[src/rtl/rotor_bank_if.sv]
// Purpose: config, input and output channels of the rotor stack bundled for one port.
// Latency: n/a (wires only); timing is defined by rotor_bank.
// Backpressure: in_ready/out_ready carried here; master = surrounding datapath, slave = rotor_bank.
// Signals: cfg_* write port with cfg_err pulse; in_* character input; out_* character output;
//          step_vec/pos_out report the stepping of the last accepted character.
interface rotor_bank_if #(
  parameter int NUM_ROTORS = 3,
  parameter int ALPHA      = 26
);
  localparam int W = $clog2(ALPHA);

  logic                    cfg_we;
  logic [1:0]              cfg_kind;
  logic [2:0]              cfg_sel;
  logic [W-1:0]            cfg_addr;
  logic [W-1:0]            cfg_data;
  logic                    cfg_err;

  logic                    in_valid;
  logic                    in_ready;
  logic [W-1:0]            in_char;

  logic                    out_valid;
  logic                    out_ready;
  logic [W-1:0]            out_char;
  logic                    out_err;
  logic [NUM_ROTORS-1:0]   step_vec;
  logic [NUM_ROTORS*W-1:0] pos_out;

  modport master (
    output cfg_we, cfg_kind, cfg_sel, cfg_addr, cfg_data,
    input  cfg_err,
    output in_valid, in_char,
    input  in_ready,
    input  out_valid, out_char, out_err, step_vec, pos_out,
    output out_ready
  );

  modport slave (
    input  cfg_we, cfg_kind, cfg_sel, cfg_addr, cfg_data,
    output cfg_err,
    input  in_valid, in_char,
    output in_ready,
    output out_valid, out_char, out_err, step_vec, pos_out,
    input  out_ready
  );
endinterface

[src/rtl/rotor_bank.sv]
// Purpose: NUM_ROTORS rotors plus reflector with loadable wiring/ring/position/notch and double-step.
// Latency: 1 cycle from accept to out_valid; the full round trip is combinational in that cycle.
// Backpressure: in_ready = !cfg_we && (!out_valid || out_ready); output held while out_valid && !out_ready.
// Ports: clk, reset (sync, active-high); bus (rotor_bank_if.slave) carrying cfg_*, in_*, out_*,
//        step_vec (rotors stepped on last accept) and pos_out (positions, rotor 0 in the LSBs).
module rotor_bank #(
  parameter int NUM_ROTORS  = 3,
  parameter int ALPHA       = 26,
  parameter int DOUBLE_STEP = 1
) (
  input  logic         clk,
  input  logic         reset,
  rotor_bank_if.slave  bus
);
  localparam int           W         = $clog2(ALPHA);
  localparam int           W1        = W + 1;
  localparam logic [W:0]   ALPHA_W1  = W1'(ALPHA);
  localparam logic [W-1:0] LAST      = W'(ALPHA - 1);
  localparam logic [W-1:0] NOTCH_RST = W'(16);
  localparam logic [3:0]   NR        = 4'(NUM_ROTORS);

  // Rotor tables and settings
  logic [W-1:0] fwd   [NUM_ROTORS][ALPHA];
  logic [W-1:0] bwd   [NUM_ROTORS][ALPHA];
  logic [W-1:0] refl  [ALPHA];
  logic [W-1:0] pos   [NUM_ROTORS];
  logic [W-1:0] ring  [NUM_ROTORS];
  logic [W-1:0] notch [NUM_ROTORS];

  // Output registers
  logic                  out_valid_q;
  logic [W-1:0]          out_char_q;
  logic                  out_err_q;
  logic [NUM_ROTORS-1:0] step_q;
  logic                  cfg_err_q;

  // Datapath
  logic                    in_ready;
  logic                    accept;
  logic                    in_range;
  logic                    cfg_bad;
  logic [NUM_ROTORS-1:0]   step;
  logic [W-1:0]            q [NUM_ROTORS];
  logic [W-1:0]            x;
  logic [W-1:0]            c;
  logic [W-1:0]            enc;
  logic [NUM_ROTORS*W-1:0] pos_flat;

  // Operands are always < ALPHA, so one conditional correction suffices.
  function automatic logic [W-1:0] add_mod(input logic [W-1:0] a, input logic [W-1:0] b);
    logic [W:0] s;
    s = {1'b0, a} + {1'b0, b};
    if (s >= ALPHA_W1) s = s - ALPHA_W1;
    return s[W-1:0];
  endfunction

  function automatic logic [W-1:0] sub_mod(input logic [W-1:0] a, input logic [W-1:0] b);
    logic [W:0] s;
    s = {1'b0, a} - {1'b0, b};
    if (a < b) s = s + ALPHA_W1;
    return s[W-1:0];
  endfunction

  function automatic logic [W-1:0] inc_mod(input logic [W-1:0] p);
    return (p == LAST) ? '0 : p + W'(1);
  endfunction

  assign in_ready = !bus.cfg_we && (!out_valid_q || bus.out_ready);
  assign accept   = bus.in_valid && in_ready;
  assign in_range = ({1'b0, bus.in_char} < ALPHA_W1);

  // Kind 0 may address index NUM_ROTORS (the reflector); other kinds only real rotors.
  always_comb begin
    cfg_bad = ({1'b0, bus.cfg_data} >= ALPHA_W1);
    if (bus.cfg_kind == 2'd0) begin
      if ({1'b0, bus.cfg_addr} >= ALPHA_W1) cfg_bad = 1'b1;
      if ({1'b0, bus.cfg_sel} > NR)         cfg_bad = 1'b1;
    end else if ({1'b0, bus.cfg_sel} >= NR) begin
      cfg_bad = 1'b1;
    end
  end

  // Stepping from pre-step positions. The double-step term lets a middle rotor
  // sitting on its own notch step again together with its left neighbour.
  always_comb begin
    step    = '0;
    step[0] = 1'b1;
    for (int i = 1; i < NUM_ROTORS; i++) begin
      step[i] = (pos[i-1] == notch[i-1]);
      if (DOUBLE_STEP != 0 && i < NUM_ROTORS - 1 && pos[i] == notch[i]) step[i] = 1'b1;
    end
    for (int i = 0; i < NUM_ROTORS; i++) begin
      q[i] = step[i] ? inc_mod(pos[i]) : pos[i];
    end
  end

  // Round trip with post-step positions. Out-of-range characters are bypassed at
  // the output, so feed 0 to keep every table index in range.
  always_comb begin
    x = in_range ? bus.in_char : '0;
    c = '0;
    for (int i = 0; i < NUM_ROTORS; i++) begin
      c = sub_mod(add_mod(x, q[i]), ring[i]);
      x = add_mod(sub_mod(fwd[i][c], q[i]), ring[i]);
    end
    x = refl[x];
    for (int i = NUM_ROTORS - 1; i >= 0; i--) begin
      c = sub_mod(add_mod(x, q[i]), ring[i]);
      x = add_mod(sub_mod(bwd[i][c], q[i]), ring[i]);
    end
    enc = x;
  end

  always_comb begin
    pos_flat = '0;
    for (int i = 0; i < NUM_ROTORS; i++) begin
      pos_flat[i*W +: W] = pos[i];
    end
  end

  always_ff @(posedge clk) begin
    if (reset) begin
      out_valid_q <= 1'b0;
      out_char_q  <= '0;
      out_err_q   <= 1'b0;
      step_q      <= '0;
      cfg_err_q   <= 1'b0;
      for (int r = 0; r < NUM_ROTORS; r++) begin
        pos[r]   <= '0;
        ring[r]  <= '0;
        notch[r] <= NOTCH_RST;
        for (int k = 0; k < ALPHA; k++) begin
          fwd[r][k] <= W'(k);
          bwd[r][k] <= W'(k);
        end
      end
      for (int k = 0; k < ALPHA; k++) begin
        refl[k] <= W'(k ^ 1);
      end
    end else begin
      cfg_err_q <= 1'b0;

      // Config and accept are mutually exclusive because cfg_we forces in_ready low.
      if (bus.cfg_we) begin
        if (cfg_bad) begin
          cfg_err_q <= 1'b1;
        end else begin
          for (int r = 0; r < NUM_ROTORS; r++) begin
            if (bus.cfg_sel == 3'(r)) begin
              case (bus.cfg_kind)
                2'd0: begin
                  fwd[r][bus.cfg_addr] <= bus.cfg_data;
                  bwd[r][bus.cfg_data] <= bus.cfg_addr;
                end
                2'd1:    pos[r]   <= bus.cfg_data;
                2'd2:    ring[r]  <= bus.cfg_data;
                default: notch[r] <= bus.cfg_data;
              endcase
            end
          end
          if (bus.cfg_kind == 2'd0 && {1'b0, bus.cfg_sel} == NR) begin
            refl[bus.cfg_addr] <= bus.cfg_data;
          end
        end
      end

      if (accept) begin
        out_valid_q <= 1'b1;
        if (in_range) begin
          out_char_q <= enc;
          out_err_q  <= 1'b0;
          step_q     <= step;
          for (int r = 0; r < NUM_ROTORS; r++) begin
            pos[r] <= q[r];
          end
        end else begin
          out_char_q <= bus.in_char;
          out_err_q  <= 1'b1;
          step_q     <= '0;
        end
      end else if (bus.out_ready) begin
        out_valid_q <= 1'b0;
      end
    end
  end

  assign bus.in_ready  = in_ready;
  assign bus.out_valid = out_valid_q;
  assign bus.out_char  = out_char_q;
  assign bus.out_err   = out_err_q;
  assign bus.step_vec  = step_q;
  assign bus.pos_out   = pos_flat;
  assign bus.cfg_err   = cfg_err_q;
endmodule

[src/flat_wrapper.sv]
// flat-port wrapper written by rule: the top's interface ports become plain ports
module rotor_bank_flat 
#(
  parameter int NUM_ROTORS  = 3,
  parameter int ALPHA       = 26,
  parameter int DOUBLE_STEP = 1
)
  (clk, reset, bus_cfg_we, bus_cfg_kind, bus_cfg_sel, bus_cfg_addr, bus_cfg_data, bus_cfg_err, bus_in_valid, bus_in_char, bus_in_ready, bus_out_valid, bus_out_char, bus_out_err, bus_step_vec, bus_pos_out, bus_out_ready);
  rotor_bank_if #(.NUM_ROTORS(NUM_ROTORS), .ALPHA(ALPHA)) bus_i ();
  input  logic clk;
  input  logic reset;
  input wire logic [$bits(bus_i.cfg_we)-1:0] bus_cfg_we;
  input wire logic [$bits(bus_i.cfg_kind)-1:0] bus_cfg_kind;
  input wire logic [$bits(bus_i.cfg_sel)-1:0] bus_cfg_sel;
  input wire logic [$bits(bus_i.cfg_addr)-1:0] bus_cfg_addr;
  input wire logic [$bits(bus_i.cfg_data)-1:0] bus_cfg_data;
  output wire logic [$bits(bus_i.cfg_err)-1:0] bus_cfg_err;
  input wire logic [$bits(bus_i.in_valid)-1:0] bus_in_valid;
  input wire logic [$bits(bus_i.in_char)-1:0] bus_in_char;
  output wire logic [$bits(bus_i.in_ready)-1:0] bus_in_ready;
  output wire logic [$bits(bus_i.out_valid)-1:0] bus_out_valid;
  output wire logic [$bits(bus_i.out_char)-1:0] bus_out_char;
  output wire logic [$bits(bus_i.out_err)-1:0] bus_out_err;
  output wire logic [$bits(bus_i.step_vec)-1:0] bus_step_vec;
  output wire logic [$bits(bus_i.pos_out)-1:0] bus_pos_out;
  input wire logic [$bits(bus_i.out_ready)-1:0] bus_out_ready;
  assign bus_i.cfg_we = bus_cfg_we;
  assign bus_i.cfg_kind = bus_cfg_kind;
  assign bus_i.cfg_sel = bus_cfg_sel;
  assign bus_i.cfg_addr = bus_cfg_addr;
  assign bus_i.cfg_data = bus_cfg_data;
  assign bus_cfg_err = bus_i.cfg_err;
  assign bus_i.in_valid = bus_in_valid;
  assign bus_i.in_char = bus_in_char;
  assign bus_in_ready = bus_i.in_ready;
  assign bus_out_valid = bus_i.out_valid;
  assign bus_out_char = bus_i.out_char;
  assign bus_out_err = bus_i.out_err;
  assign bus_step_vec = bus_i.step_vec;
  assign bus_pos_out = bus_i.pos_out;
  assign bus_i.out_ready = bus_out_ready;
  rotor_bank #(.NUM_ROTORS(NUM_ROTORS), .ALPHA(ALPHA), .DOUBLE_STEP(DOUBLE_STEP)) u_core (.clk(clk), .reset(reset), .bus(bus_i));
endmodule
[config.mk]
export PLATFORM = ihp-sg13g2
export DESIGN_NAME = rotor_bank_flat
export DESIGN_NICKNAME = d
export VERILOG_FILES = /design/src/rtl/rotor_bank_if.sv /design/src/rtl/rotor_bank.sv /design/src/flat_wrapper.sv
export SDC_FILE = /design/constraint.sdc
export NUM_CORES = 2
export LEC_CHECK = 0
export BUFFER_PORTS_ARGS = -buffer_cell sg13g2_buf_2
export CAP_MARGIN = 15
export CORE_ASPECT_RATIO = 0.9
export CORE_MARGIN = 22
export CORE_UTILIZATION = 40
export DETAILED_ROUTE_END_ITERATION = 12
export PLACE_DENSITY = 0.6
export SLEW_MARGIN = 10
export SYNTH_ARGS = -nofsm -noshare
export SYNTH_HDL_FRONTEND = slang
export SYNTH_SLANG_ARGS = --single-unit
[constraint.sdc]
create_clock -name clk -period 30.8 [get_ports clk]
set_input_delay 3.08 -clock clk [delete_from_list [all_inputs] [get_ports clk]]
set_output_delay 3.08 -clock clk [all_outputs]
set_load 0.01 [all_outputs]
Word-level counts from Yosys, hierarchy flattened

Memory sizes are Yosys's and may differ from the RTL's.
Index checks and enable logic that the tools add are counted.

Logic and storage cells: 1,862
Bits in writable memories: 955
Register bits after elaboration: 11
Output and inout bits: 27
Input bits: 25
Memories: 6

Muxes and demuxes: 936
Magnitude comparators: 39
Eq/ne operators: 10
Reduce and logical (&&, ||, !) cells: 14
Bitwise operators: 801
Add/sub/neg operators: 51

Memories:

| memory       | depth | width | read ports | clocked after Yosys merged registers in | wr ports | RTL line         | text |
|---|---|---|---|---|---|---|---|
| u_core.bwd   | 3     | 130   | 3          | 0                                       | 3        | rotor_bank.sv:24 | `logic [W-1:0] bwd [NUM_ROTORS][ALPHA];` |
| u_core.fwd   | 3     | 130   | 3          | 0                                       | 3        | rotor_bank.sv:23 | `logic [W-1:0] fwd [NUM_ROTORS][ALPHA];` |
| u_core.refl  | 26    | 5     | 1          | 0                                       | 26       | rotor_bank.sv:25 | `logic [W-1:0] refl [ALPHA];` |
| u_core.notch | 3     | 5     | 2          | 0                                       | 3        | rotor_bank.sv:28 | `logic [W-1:0] notch [NUM_ROTORS];` |
| u_core.pos   | 3     | 5     | 3          | 0                                       | 3        | rotor_bank.sv:26 | `logic [W-1:0] pos [NUM_ROTORS];` |
| u_core.ring  | 3     | 5     | 3          | 0                                       | 3        | rotor_bank.sv:27 | `logic [W-1:0] ring [NUM_ROTORS];` |

Operator list:

| operator              | number |
|---|---|
| $mux W1               | 862 |
| $or A1 B1 Y1          | 792 |
| $mux W130             | 6 |
| $mux W5               | 59 |
| $bmux W5 S5           | 6 |
| $add A5 B5 Y6         | 12 |
| $ge A6 B5 Y1 const B  | 12 |
| $add A5 B5 Y5 const B | 12 |
| $lt A5 B5 Y1          | 12 |
| $sub A5 B5 Y5         | 12 |
| $sub A5 B5 Y5 const B | 12 |
| $demux W5 S5          | 2 |
| $ge A6 B6 Y1 const B  | 8 |
| $not A5 Y6            | 8 |
| $add A5 B1 Y5 const B | 3 |
| $eq A5 B5 Y1 const B  | 3 |
| $lt A6 B1 Y1 const B  | 2 |
| $eq A5 B5 Y1          | 2 |
| $ge A5 B5 Y1 const B  | 2 |
| $eq A3 B2 Y1 const B  | 2 |
| $logic_and A1 B1 Y1   | 5 |
| $lt A5 B5 Y1 const B  | 1 |
| $reduce_or A5 Y1      | 1 |
| $eq A3 B1 Y1 const B  | 1 |
| other kinds (13)      | 14 |

Logic depth before layout (Yosys ltp)

An unclocked memory read counts as a cell.

Depth in word-level cells: 101
Gate-level depth with buffers: 237
Gate-level depth less buffers: 134

Worst setup path before layout

Ideal clock, no wire load.

Path type: input to register
Start point: in bus_in_char[0]
End point: reg u_core.out_char_q[3] (netlist: u_core.bus.out_char[3])
Slack: 3.407 ns
Stages on the path: 223
Data required time: 30.664 ns
Arrival time: 27.258 ns
Library setup time: 0.136 ns
Cells stage by stage: buf_8 -> nor2b_2 -> buf_4 -> and2_1 -> buf_4 -> a22oi_1 -> buf_4 -> a21oi_2 -> a221oi_1 -> buf_8 -> a221oi_1 -> buf_4 -> a21oi_2 -> a221oi_1 -> buf_8 -> a21o_1 -> buf_4 -> nand2_1 -> (+187 left out) -> buf_4 -> o21ai_1 -> a221oi_1 -> buf_2 -> nor3_1 -> o21ai_1 -> buf_4 -> nand3_1 -> buf_2 -> nand3_1 -> buf_8 -> nand4_1 -> buf_2 -> nand4_1 -> and2_1 -> buf_4 -> a221oi_1 -> a221oi_1

Longest elaborated chain between the ends: 100
Elaborated cells between the ends (all ways): 124
Classes of those cells: 48 x add/sub; 25 x order compare; 44 x mux; 6 x bitwise; 1 x memory

RTL lines:

| what                                          | RTL line           | text |
|---|---|---|
| from (decl)                                   | flat_wrapper.sv:19 | `input wire logic [$bits(bus_i.in_char)-1:0] bus_in_char;` |
| $lt A5 B5 Y1                                  | rotor_bank.sv:70   | `assign in_range = ({1'b0, bus.in_char} < ALPHA_W1);` |
| $mux W5                                       | rotor_bank.sv:100  | `x = in_range ? bus.in_char : '0;` |
| $add A5 B5 Y6                                 | rotor_bank.sv:52   | `s = {1'b0, a} + {1'b0, b};` |
| $sub A5 B5 Y5 or $ge A6 B5 Y1 (tied branches) | rotor_bank.sv:53   | `if (s >= ALPHA_W1) s = s - ALPHA_W1;` |
| $mux W5                                       | rotor_bank.sv:53   |  |
| $sub A5 B5 Y5                                 | rotor_bank.sv:59   | `s = {1'b0, a} - {1'b0, b};` |
| $add A5 B5 Y5                                 | rotor_bank.sv:60   | `if (a < b) s = s + ALPHA_W1;` |
| $mux W5                                       | rotor_bank.sv:60   |  |
| (+83 left out)                                | --                 |  |
| $mux W5 (implied by the code) (2 in a row)    | rotor_bank.sv:109  | `x = add_mod(sub_mod(bwd[i][c], q[i]), ring[i]);` |
| $sub A5 B5 Y5                                 | rotor_bank.sv:59   |  |
| $add A5 B5 Y5                                 | rotor_bank.sv:60   |  |
| $mux W5                                       | rotor_bank.sv:60   |  |
| $add A5 B5 Y6                                 | rotor_bank.sv:52   |  |
| $sub A5 B5 Y5 or $ge A6 B5 Y1 (tied branches) | rotor_bank.sv:53   |  |
| $mux W5                                       | rotor_bank.sv:53   |  |
| $mux W5 (*)                                   | rotor_bank.sv:169  | `if (in_range) begin` |
| to (signal assigned)                          | rotor_bank.sv:170  | `out_char_q <= enc;` |
| to (signal assigned)                          | rotor_bank.sv:177  | `out_char_q <= bus.in_char;` |
| to (decl)                                     | rotor_bank.sv:32   | `logic [W-1:0] out_char_q;` |

Every way passes the cells marked *; elsewhere a longest branch is shown, timed or not. The select of a mux whose other input is x is not followed.
A chain may end at the register's enable or synchronous reset.

Final worst setup path

Same ends and word-level chain as after synthesis.

==> impl_metrics.csv <==
group,metric,value,unit
status,outcome,"complete, but fails checks",
status,violations,"max-fanout violations",
routing,metal3_length,161.4,mm
finish,mostFrequentLayoutCells,"1230 x buf_1, 1187 x o21ai_1, 961 x dfrbpq_1, 961 x tiehi, 753 x nand2_1",
routing,ant_nets,0,
setup_path,cp_slowest_stage_delay,290,ps
finish,mostFrequentLayoutCell,"buf_1",
finish,final_area,144800,sq um
worst_hold_path,hold_start,"u_core.fwd[0][211]",
timing,drv_fanout,1,
logic_synthesis,netlist_area,136100,sq um
floorplanning,start_util,40.13,%
routing,routed_via_density,6.737,
placement,dp_hpwl,264.3,mm
setup_path,critPathKind,"input port to register",
routing,finalWirelength,335.6,mm
setup_path,crit_buf_inv,51,
setup_path,crit_path_top_delay_cell,"a221oi_1",
floorplanning,rows,146,
logic_synthesis,synth_warnings,5,
setup_path,reg2reg_depth,183,
grt,grt_pass1_vias,67034,
routing,vias,68999,
setup_path,critical_path_arrival,30160,ps
worst_hold_path,hold-path-endpoint,"u_core.fwd[0][211]",
timing,max_slew_margin,66.98,%
logic_synthesis,ys_seq_elements,961,
clock_network,cts_max_level,5,
floorplanning,core_area,339100,sq um
setup_path,critical_path.most_common_cell,"a221oi_1",
placement,portBuffers,51,
logic_synthesis,netlist_instances,9031,
worst_hold_path,whs_path_depth,2,
timing,hold_viol,0,
timing,fin_crit_sh,97.02,%
clock_network,clkLatencyLatePin,440,ps
logic_synthesis,synthFlopType,"dfrbpq_1",
finish,nNetsFinal,10259,
finish,area_growth,6.413,%
placement,dpl_cell_area,133700,sq um
setup_path,cp_top_family,"compound AO/OA/AOI/OAI gates",
floorplanning,io_pins,52,
flow_run,cap_violations,0,
clock_network,clk_pin_slew_worst_paths,20,ps
placement,place.gp.congestion,0.5257,
routing,metal4WireLength,18.00,mm
clock_network,cts.sinks,961,
setup_path,worstReg2RegEnd,"u_core.bus.out_char[3]",
logic_synthesis,ys_top_cells_by_area,"dfrbpq_1 35%, o21ai_1 7.9%, buf_8 5.1%",
routing,wl_per_cell,32.77,microns
timing,setup_viol,0,
timing,fmax,0.03346,GHz
clock_network,cts_buffer_depth,4,
floorplanning,die_w,658.8,microns
clock_network,cts_buffers,170,
setup_path,path_max_fanout,8,
floorplanning,die-area,393500,sq um
routing,dr.pass1.iters,5,
floorplanning,die_y,597.3,microns
grt,grt_start_max_net_pins,17,
setup_path,reg2reg_setup_slack,2840,ps
setup_path,r2r_start,"u_core.pos[0][0]",
grt,antenna_found_initial,3,
routing,drt-initial-drc-count,4811,
worst_hold_path,hold_path.class,"register to register",
routing,drc,0,
logic_synthesis,synth_top_area_cell,"dfrbpq_1",
finish,drive_gt1_share,7.685,%
logic_synthesis,syn_avg_cell_area,15.07,sq um
setup_path,worstSetupEndpointType,"register",
timing,worstMarginPinSlew,828.0,ps
timing,drv_slew,0,
setup_path,cp_num_cells,184,
setup_path,start_kind,"input port",
setup_path,cp.required,31080,ps
logic_synthesis,ys_seq_area_share,34.60,%
grt,grt_pass1_wl,490.5,mm
floorplanning,tap_cells,0,
clock_network,cts-root-buf,"buf_16",
logic_synthesis,synth_top_area_share,34.60,%
clock_network,cts_tree,"built",
logic_synthesis,synth.distinct_cells,51,
timing,fin_crit,29880,ps
routing,wl_metal2,154.4,mm
grt,grt_use_total,10.49,%
grt,overflow,0,
timing,skew,16.37,ps
-- registers in the layout (all words and copies together) (netlist names) --
signal and flops:
u_core.bwd 390, u_core.fwd 390, u_core.refl 130, u_core.pos 15, u_core.ring 15, u_core.notch 10, u_core.bus.out_char 5, u_core.bus.step_vec 3
u_core.bus.cfg_err 1, u_core.bus.out_err 1, u_core.bus.out_valid 1
-- cell families (layout without fill, tap and decap cells) --
group                     count (synthesis)  in the layout  share of synthesized area, %
AOI/OAI and AO/OA                      2327           2327                         17.32
xor gates and xnor gates                200            200                         2.134
buffers and inverters                  1535           1785                         13.93
DFF                                     961            961                         34.60
muxes                                   381            381                         7.056
other                                     1            962                      0.005334
and+or+nand+nor                        3626           3626                         24.95
-- per-layer routing --
layer	up-vias	GRT usage [%]	part of all wire (%)
Metal2	32480	23.08	46
Metal4	106	0.5801	5.4
Metal1	33792	-	-
Metal3	2621	18.55	48
Metal5	-	0.1556	0.54
-- what timing repair did --
item	in CTS	in global routing
endpoints found under the setup margin	4	5
setup buffers	57	235
pin swaps	27	148
hold buffers	0	0
gates resized for setup	6	144
-- worst min-delay path: stages, from the launching register on --
cell,delay (ps)
dfrbpq_1,170
nand3b_1,50
o21ai_1,40
-- synthesized netlist by cell type (51+ instances only) --
master       n
o21ai_1   1187
dfrbpq_1   961
nand2_1    766
buf_1      629
a21oi_1    549
nor2_1     490
nor3_1     418
nand2b_1   361
buf_4      324
buf_8      296
nand3_1    287
nand3b_1   278
mux2_1     240
a221oi_1   233
and2_1     209
xnor2_1    161
a21o_1     159
nand4_1    144
mux4_1     134
a22oi_1    128
inv_1      127
buf_2      124
nor2b_1    115
nor4_1      96
or2_1       69
and3_1      55
and4_1      55
a21oi_2     51
-- cell type report --
| cell class | count | area, sq um |
|---|---|---|
| fill | 20854 | 194300 |
| multi-input combinational | 6534 | 70360 |
| sequential | 961 | 47080 |
| timing repair buffer | 1460 | 11410 |
| clock buffer | 178 | 8074 |
| tie | 961 | 6975 |
| inverter | 146 | 883.6 |
| clock inverter | 1 | 5.443 |
| antenna | 1 | 5.443 |
-- metrics by stage --
stage | setup slack, ps | hold slack [ps] | setup TNS (ps) | utilization (%) | std cells
detailed placement | -1668 | 287.5 | -6859 | 39.44 | 9771
global placement | -731.7 | 283.2 | -2787 | 39.44 | 9771
finish | 917.5 | 294.2 | 0 | 42.70 | 10242
CTS | 6.338 | 296.9 | 0 | 41.98 | 10007
global route | -382.5 | 308.0 | -1473 | 42.70 | 10242
floorplan | 3407 | 272.4 | 0 | - | 9991
-- how the worst max path moves through the flow --
stage | from | to | slack, ps
floorplan | bus_in_char[0] | u_core.bus.out_char[3] | 3410
global route | bus_in_char[0] | u_core.bus.out_char[1] | -380
finish | bus_in_char[0] | u_core.bus.out_char[3] | 920
detailed placement | bus_in_char[2] | u_core.bus.out_char[3] | -1670
global placement | bus_in_char[4] | u_core.bus.out_char[3] | -730
CTS | bus_in_char[4] | u_core.bus.out_char[3] | 6
Power is not shown: default switching activity piles up to over one toggle a cycle in this logic, so the estimate is an artifact.
